--- config.mk ---
export PLATFORM = ihp-sg13g2
export DESIGN_NAME = otp_generator
export DESIGN_NICKNAME = d
export VERILOG_FILES = /design/src/rtl/otp_generator.sv
export SDC_FILE = /design/constraint.sdc
export NUM_CORES = 1
export LEC_CHECK = 0
export BUFFER_PORTS_ARGS = -buffer_cell sg13g2_buf_1
export CAP_MARGIN = 30
export CORE_MARGIN = 20
export CORE_UTILIZATION = 43
export DETAILED_ROUTE_END_ITERATION = 6
export SLEW_MARGIN = 20
export SYNTH_ARGS = -nofsm -noshare
export SYNTH_HDL_FRONTEND = slang
export SYNTH_SLANG_ARGS = --single-unit
export TNS_END_PERCENT = 100
--- constraint.sdc ---
create_clock -name iclk -period 3.3 [get_ports iclk]
set_clock_uncertainty 0.15 [all_clocks]
set_input_delay 0.165 -clock iclk [delete_from_list [all_inputs] [get_ports iclk]]
set_output_delay 0.165 -clock iclk [all_outputs]
set_load 0.005 [all_outputs]
--- src/rtl/otp_generator.sv ---
// One-time-pad generator: Magma (GOST R 34.12-2015) in CTR mode.
// Each pad is 64 ciphertext blocks streamed out as 1024 nibbles to an external RAM.
//
// state | meaning
// IDLE  | waiting for istart, no pad valid
// ENC   | 32 Magma rounds on the current counter block, one round per cycle
// WRITE | 16 nibble writes of the finished block, MSB nibble first
// DONE  | pad complete in RAM, odone held until inew_otp or istart
module otp_generator #(
  parameter int BLOCKS = 64
) (
  input  logic         iclk,
  input  logic         irst,
  input  logic         istart,
  input  logic         inew_otp,
  input  logic [255:0] ikey,
  input  logic [31:0]  iIV,
  output logic [9:0]   oaddr,
  output logic [3:0]   owdata,
  output logic         owrite_en,
  output logic         odone
);

  localparam int BW = $clog2(BLOCKS);

  // S-boxes pi0..pi7, entry v stored at bits [4v+3:4v]
  localparam logic [7:0][63:0] SBOX = {
    64'h2BC96AF43850DE71,  // pi7
    64'h73AD0B4FC19652E8,  // pi6
    64'h0E34187BAC296FD5,  // pi5
    64'hC24BE390D618A5F7,  // pi4
    64'hB9E35A076F4D128C,  // pi3
    64'h069C471EDAF2853B,  // pi2
    64'hF0DB74E1C5A93286,  // pi1
    64'h1F307D8E9B5A264C   // pi0
  };

  typedef enum logic [1:0] {IDLE, ENC, WRITE, DONE} state_t;

  state_t          state, state_next;
  logic [63:0]     ctr;
  logic            ctr_loaded;
  logic [31:0]     a1, a0;
  logic [4:0]      round_cnt;
  logic [3:0]      nib_cnt;
  logic [BW-1:0]   blk_cnt;
  logic            done_r;
  logic            start_accept;
  logic            last_nib;
  logic            last_blk;
  logic [7:0][31:0] key_words;
  logic [31:0]     round_key;
  logic [31:0]     g_out;
  logic [63:0]     ct_shifted;

  function automatic logic [31:0] magma_g(input logic [31:0] x);
    logic [31:0] s;
    logic [3:0]  v;
    s = '0;
    for (int j = 0; j < 8; j++) begin
      v = x[4*j +: 4];
      s[4*j +: 4] = SBOX[j][{v, 2'b00} +: 4];
    end
    return {s[20:0], s[31:21]};
  endfunction

  // K1 sits in the top word of ikey, so key_words[7] = K1 ... key_words[0] = K8.
  // Rounds 0..23 use K1..K8 cyclically, rounds 24..31 run K8..K1.
  assign key_words    = ikey;
  assign round_key    = (round_cnt[4:3] == 2'b11) ? key_words[round_cnt[2:0]]
                                                  : key_words[~round_cnt[2:0]];
  assign g_out        = magma_g(a0 + round_key);

  assign start_accept = istart && (state == IDLE || state == DONE);
  assign last_nib     = (nib_cnt == 4'd15);
  assign last_blk     = (blk_cnt == BW'(BLOCKS - 1));

  // FSM state register
  always_ff @(posedge iclk or negedge irst) begin
    if (!irst) state <= IDLE;
    else       state <= state_next;
  end

  // FSM next-state logic
  always_comb begin
    state_next = state;
    unique case (state)
      IDLE:  if (istart) state_next = ENC;
      ENC:   if (round_cnt == 5'd31) state_next = WRITE;
      WRITE: if (last_nib) state_next = last_blk ? DONE : ENC;
      DONE: begin
        if (istart)        state_next = ENC;
        else if (inew_otp) state_next = IDLE;
      end
      default: state_next = IDLE;
    endcase
  end

  // Cipher datapath, counter and block/nibble/round indices
  always_ff @(posedge iclk or negedge irst) begin
    if (!irst) begin
      ctr        <= '0;
      ctr_loaded <= 1'b0;
      a1         <= '0;
      a0         <= '0;
      round_cnt  <= '0;
      nib_cnt    <= '0;
      blk_cnt    <= '0;
      done_r     <= 1'b0;
    end else if (start_accept) begin
      if (!ctr_loaded) begin
        ctr        <= {iIV, 32'h0};
        ctr_loaded <= 1'b1;
        a1         <= iIV;
        a0         <= 32'h0;
      end else begin
        a1 <= ctr[63:32];
        a0 <= ctr[31:0];
      end
      round_cnt <= '0;
      nib_cnt   <= '0;
      blk_cnt   <= '0;
      done_r    <= 1'b0;
    end else begin
      unique case (state)
        ENC: begin
          round_cnt <= round_cnt + 5'd1;
          // final round leaves a0 in place instead of swapping
          if (round_cnt == 5'd31) begin
            a1 <= a1 ^ g_out;
          end else begin
            a1 <= a0;
            a0 <= a1 ^ g_out;
          end
        end
        WRITE: begin
          nib_cnt <= nib_cnt + 4'd1;
          if (last_nib) begin
            // ciphertext is fully written; load the next counter value as plaintext
            ctr      <= ctr + 64'd1;
            {a1, a0} <= ctr + 64'd1;
            blk_cnt  <= blk_cnt + 1'b1;
            if (last_blk) done_r <= 1'b1;
          end
        end
        DONE: if (inew_otp) done_r <= 1'b0;
        default: ;
      endcase
    end
  end

  assign ct_shifted = {a1, a0} << {nib_cnt, 2'b00};
  assign owrite_en  = (state == WRITE);
  assign oaddr      = owrite_en ? {blk_cnt, nib_cnt} : '0;
  assign owdata     = owrite_en ? ct_shifted[63:60] : '0;
  assign odone      = done_r;

endmodule

==> results of run 1 <==
worst register-to-register path, delay by kind of cell (launching register included):
| kind | cells | stage delay, ps |
|---|---|---|
| AOI/OAI and AO/OA | 8 | 1100 |
| buffers and inverters | 7 | 760 |
| muxes | 4 | 600 |
| xor gates and xnor gates | 3 | 380 |
| and+or+nand+nor | 3 | 320 |
| DFF | 1 | 210 |
flip-flops by register name, indices dropped and copies added, names as in the netlist:
register and cells:
state 2, a0 32, a1 32, ctr 64
nib_cnt 4, odone 1, blk_cnt 6, ctr_loaded 1
round_cnt 5
repair_timing:
item	4_1_cts	5_1_grt
endpoints found under the setup margin	42	49
hold buffers	36	0
endpoints found under the hold margin	42	0
setup buffers	39	55
pin swaps	56	82
gates resized for setup	62	76
synthesized netlist by cell type, drive strengths merged (17+ instances only):
cell / instances / share of area
a21o: 35 / 0.014
a21oi: 163 / 0.046
a221oi: 54 / 0.024
a22oi: 56 / 0.019
and2: 69 / 0.019
buf: 324 / 0.091
dfrbpq: 147 / 0.22
inv: 97 / 0.017
mux2: 115 / 0.065
mux4: 157 / 0.19
nand2: 189 / 0.043
nand2b: 30 / 0.0085
nand3: 53 / 0.015
nand4: 20 / 0.0068
nor2: 174 / 0.039
nor2b: 17 / 0.0048
nor3: 46 / 0.013
o21ai: 248 / 0.070
or2: 18 / 0.0051
xnor2: 90 / 0.041
xor2: 52 / 0.024
routing by layer:
metal | GRT usage | part of all wire | vias to the layer above
Metal1 | - | - | 9353
Metal2 | 0.292 | 0.47 | 9056
Metal3 | 0.194 | 0.44 | 995
Metal4 | 0.00855 | 0.082 | 54
Metal5 | 0.00104 | 0.0047 | -
per-stage QoR:
| stage | setup WS, ps | std cells |
|---|---|---|
| floorplan | 2.56 | 2213 |
| global placement | -277 | 2655 |
| detailed placement | -391 | 2655 |
| CTS | -233 | 2788 |
| global route | -531 | 2833 |
| finish | -357 | 2833 |
cell families (layout without fill, tap and decap cells):
family / Yosys count / in the layout
DFF: 147 / 147
buffers and inverters: 421 / 1041
muxes: 272 / 272
xor gates and xnor gates: 142 / 142
and+or+nand+nor: 675 / 675
AOI/OAI and AO/OA: 556 / 556
final timing paths:
path / endpoint / depth (start not counted)
min in group asynchronous: ctr[43] / 2
min: state[1] / 5
max: a0[9] / 25
max in group asynchronous: odone / 6
max reg2reg: a0[9] / 25
min reg2reg: ctr[7] / 1
cell type report:
| class | instances | share of cell area |
|---|---|---|
| clock buffer | 49 | 0.0388 |
| clock inverter | 13 | 0.00182 |
| inverter | 97 | 0.0142 |
| multi-input combinational | 1645 | 0.562 |
| sequential | 147 | 0.186 |
| timing repair buffer | 882 | 0.198 |
==> impl_metrics.tcl, run 1 <==
set metrics [dict create \
    finalMaxSlewViolations 0 \
    ys_seq_area_frac 0.224 \
    grt_max_degree 17 \
    maxCapViolCount 0 \
    synth_comb_area_leader "multiplexers" \
    final_common_cell "buf_1" \
    cp-end-kind "register" \
    violations "fanout limit, setup timing" \
    period_needed_ps 3660 \
    fin_hold_ws_ps 35.5 \
    r2r_start "round_cnt[0]" \
    fp.dieW_um 313 \
    grt_overflow_total 0 \
    syn_nets 2505 \
    dieArea_um2 98100 \
    ys_types 39 \
    synth_warnings 1 \
    post-route-util 0.530 \
    synth_compound_area_frac 0.173 \
    status "finished with violations" \
    yosys.area_share.simple 0.179 \
    ios 308 \
    max_freq_mhz 273 \
    via_count 19458 \
    n_antenna_cell 0 \
    place_congestion 0.640 \
    nets 3114 \
    finalHoldViolCount 0 \
    drt-total-wl_um 95200 \
    drv_fanout 1 \
    cpMostUsedCell "a221oi_1" \
    cts_tree "done" \
    slowest_delay_ps 220 \
    critPathSlowestCell "mux4_1" \
    cp-startpoint "round_cnt[0]" \
    fin_area_um2 38800 \
    arrival_ps 3760 \
    synthMuxAreaShare 0.251 \
    cp-start-kind "register" \
    multi_input_area_um2 21800 \
    drc 0 \
    portBuffers 307 \
    ff2ff_setup_slack_ps -360 \
    cp.required_ps 3410 \
    n_fill_cell 4145 \
    path_class "reg -> reg" \
    path_buf_inv 7 \
    taps 0 \
    fin_crit_sh 1.11 \
    antenna_found_initial 0 \
    clkSinkCount 147 \
    rsz0062_at_grt "yes" \
    metal2_length_um 44600 \
    insertion_delay_ps 380 \
    avgRoutedWirePerCell_um 33.6 \
    syn_area_um2 32100 \
    dpl_cell_area_um2 35300 \
    synthXorXnorAreaFrac 0.0642 \
    cts-buffers-inserted 49 \
    core_um2 73200 \
    hold_path_class "in -> reg" \
    cts_max_path_buffers 3 \
    critPathMaxFanout 6 \
    drt.antenna.violating_nets 0 \
    row_count 71 \
    seqCellArea_um2 7200 \
    drt-pass1-iter-count 7 \
    path_delay_family "compound AO/OA/AOI/OAI gates" \
    synthFlopType "dfrbpq_1" \
    yosys_register_bits 147 \
    synthCells 2213 \
    cts_root_buffer "buf_8" \
    drt-vias-per-instance 6.87 \
    drive_gt1_frac 0.0907 \
    maxSlewHeadroom 0.828 \
    mostFrequentLayoutCells "buf_1 (721), o21ai_1 (248), nand2_1 (184)" \
    initial_core_util 0.439 \
    final.setup.tns_ps -8130 \
    grt_pass1_wl_um 138000 \
    post-dp-hpwl_um 78300 \
    grt_use_total 0.121 \
    tightest_slew_ps 432 \
    synth.avg_cell_area_um2 14.5 \
    metal3_length_um 42300 \
    clkTransAtPathRegs_ps 30 \
    min_from "istart" \
    dieHeight_um 313 \
    drt_iter0_markers 1575 \
    setup_ws_ps -357 \
    grt_pass1_vias 18746 \
    h-tree-depth 5 \
    layout-area-overhead-vs-synth_pct 20.8 \
    wl_metal4_um 7800 \
    setup_violations 40 \
]
Power of run 1 is left out: the tool's default activity adds up to more than one toggle a clock period on the data nets, which glitch-free logic cannot reach.
==> run 2, diff against run 1 <==
Settings changed: CORE_ASPECT_RATIO set to 1.4.
==> run 2 against run 1 <==
Net effect: the flow still finishes with violations (fanout limit, setup timing); core utilization is 1.6 points higher; wire length rose by 2.3%; sequential share of layout area fell by 0.54 points; non-clock buffer count is 34 higher; cell count rose by 1.2%; first-iteration DRC count is 11% higher; die area rose by 0.32%; hold slack worse by 6.5 ps; critical path type unchanged; largest cell class unchanged.
==> impl_metrics.tcl, run 2 (same netlist as run 1, synthesis figures left out) <==
set metrics [dict create \
    violations "fanout limit, setup timing" \
    grt_use_total 0.126 \
    n_antenna_cell 0 \
    critPathMaxFanout 8 \
    grt_pass1_wl_um 142000 \
    rsz0062_at_grt "yes" \
    core_um2 73200 \
    arrival_ps 3660 \
    h-tree-depth 5 \
    tightest_slew_ps 501 \
    row_count 84 \
    dpl_cell_area_um2 35800 \
    setup_ws_ps -338 \
    max_freq_mhz 275 \
    finalNonFillerCells 2867 \
    drt_iter0_markers 1741 \
    taps 0 \
    fp.dieW_um 271 \
    cpMostUsedCell "buf_2" \
    critPathSlowestCell "a221oi_1" \
    largest_reg_flops 64 \
    drt-pass1-iter-count 7 \
    hold_path_depth 3 \
    slowest_delay_ps 220 \
    portBuffers 307 \
    fin_area_um2 40000 \
    maxCapViolCount 0 \
    post-route-util 0.546 \
    fin_crit_sh 1.10 \
    drv_fanout 1 \
    cts_tree "done" \
    drt-total-wl_um 97400 \
    top_regs "ctr: 64 flops, a0: 32 flops, a1: 32 flops" \
    final_common_cell "buf_1" \
    place_congestion 0.640 \
    dieArea_um2 98400 \
    clkTransAtPathRegs_ps 20 \
    setup_violations 46 \
    drt.antenna.violating_nets 0 \
    drive_gt1_frac 0.103 \
    cp-end-kind "register" \
    path_class "reg -> reg" \
    cts_root_buffer "buf_16" \
    grt_max_degree 17 \
    initial_core_util 0.439 \
    hold_path_class "in -> reg" \
    cts-buffers-inserted 49 \
    worstRegToRegCells 25 \
    drc 0 \
    status "finished with violations" \
    period_needed_ps 3640 \
    drt-vias-per-instance 6.94 \
    via_count 19905 \
    cts_max_path_buffers 3 \
    layout-area-overhead-vs-synth_pct 24.4 \
    n_fill_cell 4041 \
    placed_cells 2687 \
    mostFrequentLayoutCells "buf_1 (728), o21ai_1 (248), nand2_1 (180)" \
    grt_overflow_total 0 \
    dieHeight_um 363 \
    avgRoutedWirePerCell_um 34.0 \
    grt_pass1_vias 19094 \
    finalHoldViolCount 0 \
    finalMaxSlewViolations 0 \
    antenna_found_initial 1 \
    cp-start-kind "register" \
    insertion_delay_ps 300 \
    post-dp-hpwl_um 80200 \
    nets 3148 \
    fin_hold_ws_ps 29.0 \
    regMostFlops "ctr" \
    ios 308 \
    maxSlewHeadroom 0.800 \
    cp.required_ps 3330 \
    clkSinkCount 147 \
]
==> run 2: cell types whose count changed in the layout (fill, tap and decap cells not counted), moves of 4 or more <==
cell | before | now
buf_16 | 19 | 57
buf_1 | 721 | 728
nand2_1 | 184 | 180
buf_4 | 13 | 18
a21oi_2 | 29 | 33
buf_8 | 70 | 36
dlygate4sd3_1 | 36 | 29
a21oi_1 | 134 | 130
nand2_2 | 5 | 9
buf_2 | 72 | 97
==> run 2: what timing repair did <==
| item | in CTS | in global routing |
|---|---|---|
| endpoints found under the hold margin | 30 | 0 |
| gates cloned | 0 | 0 |
| endpoints found under the setup margin | 40 | 54 |
| setup buffers | 60 | 46 |
| pin swaps | 93 | 85 |
| resized for setup | 96 | 58 |
| hold buffers | 29 | 0 |
==> run 2: per-layer routing <==
| layer | GRT usage | vias up | wire (um) |
|---|---|---|---|
| Metal3 | 0.181 | 1148 | 39800 |
| Metal4 | 0.0187 | 43 | 10700 |
| Metal2 | 0.317 | 9282 | 46500 |
| Metal1 | - | 9432 | - |
| Metal5 | 0.000351 | - | 284 |
==> run 2: worst max-delay path, delay by kind of cell, from the launching register on <==
kind,cells,cell delay (ps)
muxes,4,710
xor gates and xnor gates,1,150
DFF,1,200
buffers and inverters,8,880
AOI/OAI and AO/OA,8,860
and+or+nand+nor,4,550
==> run 2: worst paths after layout <==
kind,to,from,slack (ps)
min,ctr[59],iIV[27],30
max reg2reg,a0[7],round_cnt[0],-340
max in group asynchronous,ctr[40],irst,1930
min reg2reg,odone,odone,150
max,a0[7],round_cnt[0],-340
min in group asynchronous,a1[3],irst,110
==> run 2: metrics by stage <==
| step | setup TNS (ps) | setup WS (ps) |
|---|---|---|
| after global placement | -6930 | -313 |
| after floorplan | 0 | 2.56 |
| after global routing | -17350 | -637 |
| after CTS | -5490 | -256 |
| final | -7400 | -338 |
| after detailed placement | -11910 | -482 |
==> run 2: layout make-up <==
type / instances / area, um2 / share of cell area
Clock inverter: 13 / 70.8 / 0.00177
Clock buffer: 49 / 2220 / 0.0556
Multi-Input combinational cell: 1645 / 21800 / 0.546
Inverter: 97 / 544 / 0.0136
Sequential cell: 147 / 7210 / 0.180
Timing Repair Buffer: 916 / 8110 / 0.203
Power of run 2 is left out for the same reason.
==> run 3, diff against run 2 <==
Settings changed: PLACE_DENSITY set to 0.62.
==> run 3 against run 2 <==
Net effect: final area shrank 0.22%; worst setup slack gained 65 ps; sequential share of layout area hardly changed; critical path depth unchanged; first-iteration DRC count is 0.98% higher; the flow still finishes with violations (fanout limit, setup timing); critical path type unchanged.
==> impl_metrics.tcl, run 3 (same netlist as run 1, synthesis figures left out) <==
set metrics [dict create \
    status "finished with violations" \
    violations "fanout limit, setup timing" \
    cts_tree "done" \
    multi_input_area_um2 21700 \
    largest_reg_flops 64 \
    tightest_slew_ps 496 \
    grtUsagemetal2 0.313 \
    regMostFlops "ctr" \
    critPathMaxFanout 6 \
    ios 308 \
    cts_root_buffer "buf_16" \
    grt_pass1_wl_um 142000 \
    via_count 19742 \
    antenna_found_initial 0 \
    drt-vias-per-instance 6.85 \
    n_antenna_cell 0 \
    setup_ws_ps -273 \
    drive_gt1_frac 0.0896 \
    nets 3161 \
    insertion_delay_ps 300 \
    grt_max_degree 17 \
    grtUsagemetal4 0.0200 \
    hold_path_class "in -> reg" \
    drv_fanout 1 \
    mostFrequentLayoutCells "buf_1 (759), o21ai_1 (248), nand2_1 (181)" \
    grt_pass1_vias 19174 \
    pre_cts_ws_ps -379 \
    fp.dieW_um 271 \
    n_fill_cell 4094 \
    drt_iter0_markers 1758 \
    fin_area_um2 39900 \
    clkSinkCount 147 \
    initial_core_util 0.439 \
    cts-buffers-inserted 49 \
    max_freq_mhz 280 \
    portBuffers 307 \
    crit_end "a1[23]" \
    ff2ff_setup_slack_ps -270 \
    drt-total-wl_um 96500 \
    maxSlewHeadroom 0.802 \
    seqCellArea_um2 7200 \
    dieHeight_um 363 \
    post-dp-hpwl_um 80100 \
    period_needed_ps 3570 \
    h-tree-depth 5 \
    cts_max_path_buffers 3 \
    grt_overflow_total 0 \
    grtUsagemetal3 0.183 \
    fin_crit_sh 1.08 \
    cp.required_ps 3310 \
    r2r_start "round_cnt[0]" \
    avgRoutedWirePerCell_um 33.5 \
    rsz0062_at_grt "yes" \
    grt_use_total 0.125 \
    taps 0 \
    finalMaxSlewViolations 0 \
    top_regs "ctr: 64 flops, a0: 32 flops, a1: 32 flops" \
    drt.antenna.violating_nets 0 \
    core_um2 73200 \
    layout-area-overhead-vs-synth_pct 24.2 \
    cp-startpoint "round_cnt[0]" \
    clkTransAtPathRegs_ps 20 \
    maxCapViolCount 0 \
    grt_most_used_layer "Metal2" \
    place_congestion 0.654 \
    final_common_cell "buf_1" \
    post-route-util 0.545 \
    worstReg2RegEnd "a1[23]" \
    cp-end-kind "register" \
    row_count 84 \
    worstRegToRegCells 25 \
    drt-pass1-iter-count 5 \
    finalHoldViolCount 0 \
    path_class "reg -> reg" \
    hold_path_depth 3 \
    cp-start-kind "register" \
    dpl_cell_area_um2 35800 \
    drc 0 \
    arrival_ps 3580 \
    setup_violations 39 \
    dieArea_um2 98400 \
]
## run 3: how the worst min path moves through the flow
stage	from	to	slack, ps
6_report	iIV[27]	ctr[59]	20
3_3_place_gp	odone	odone	140
4_1_cts	iIV[7]	ctr[39]	3
2_1_floorplan	irst	a0[0]	110
5_1_grt	iIV[7]	ctr[39]	10
3_5_place_dp	odone	odone	140
## run 3: repair_timing
action / 4_1_cts / 5_1_grt
hold endpoints to repair: 32 / 0
hold buffers: 30 / 0
resized for setup: 51 / 66
setup buffers: 67 / 32
pin swaps: 59 / 79
endpoints found under the setup margin: 41 / 52
## run 3: metrics by stage
stage                     cells  TNS (ps)  hold slack, ps
after floorplan            2213         0             112
after global placement     2701     -5770             145
after detailed placement   2701     -8880             144
after CTS                  2858     -5320            3.31
after global routing       2880    -16670            14.9
final                      2880     -7560            22.6
## run 3: final cells by class
| cell class | instances | share of cell area |
|---|---|---|
| Inverter | 97 | 0.0135 |
| Clock inverter | 13 | 0.00177 |
| Timing Repair Buffer | 929 | 0.203 |
| Multi-Input combinational cell | 1645 | 0.545 |
| Clock buffer | 49 | 0.0557 |
| Sequential cell | 147 | 0.181 |
## run 3: critical path, cell delays in order, from the launching register on
cell and delay [ps]:
dfrbpq_2 190, buf_8 100, buf_8 80, mux4_1 210
mux2_1 120, mux2_2 150, a221oi_1 210, nor3_2 70
o21ai_1 130, nand3_1 120, buf_4 110, buf_1 80
buf_8 80, a21o_1 130, a21o_2 180, buf_1 90
a21oi_2 60, a21oi_2 40, xnor2_1 160, buf_2 130
a221oi_1 260, xor2_1 240, buf_1 110, a221oi_1 70
a21oi_1 100, a21oi_1 80
## run 3: routing by layer
layer / wire [um] / share of wire / vias up
Metal5: 161 / 0.0017 / -
Metal4: 10500 / 0.11 / 33
Metal3: 39800 / 0.41 / 1039
Metal2: 46100 / 0.48 / 9211
Metal1: - / - / 9459
Power of run 3 is left out for the same reason.
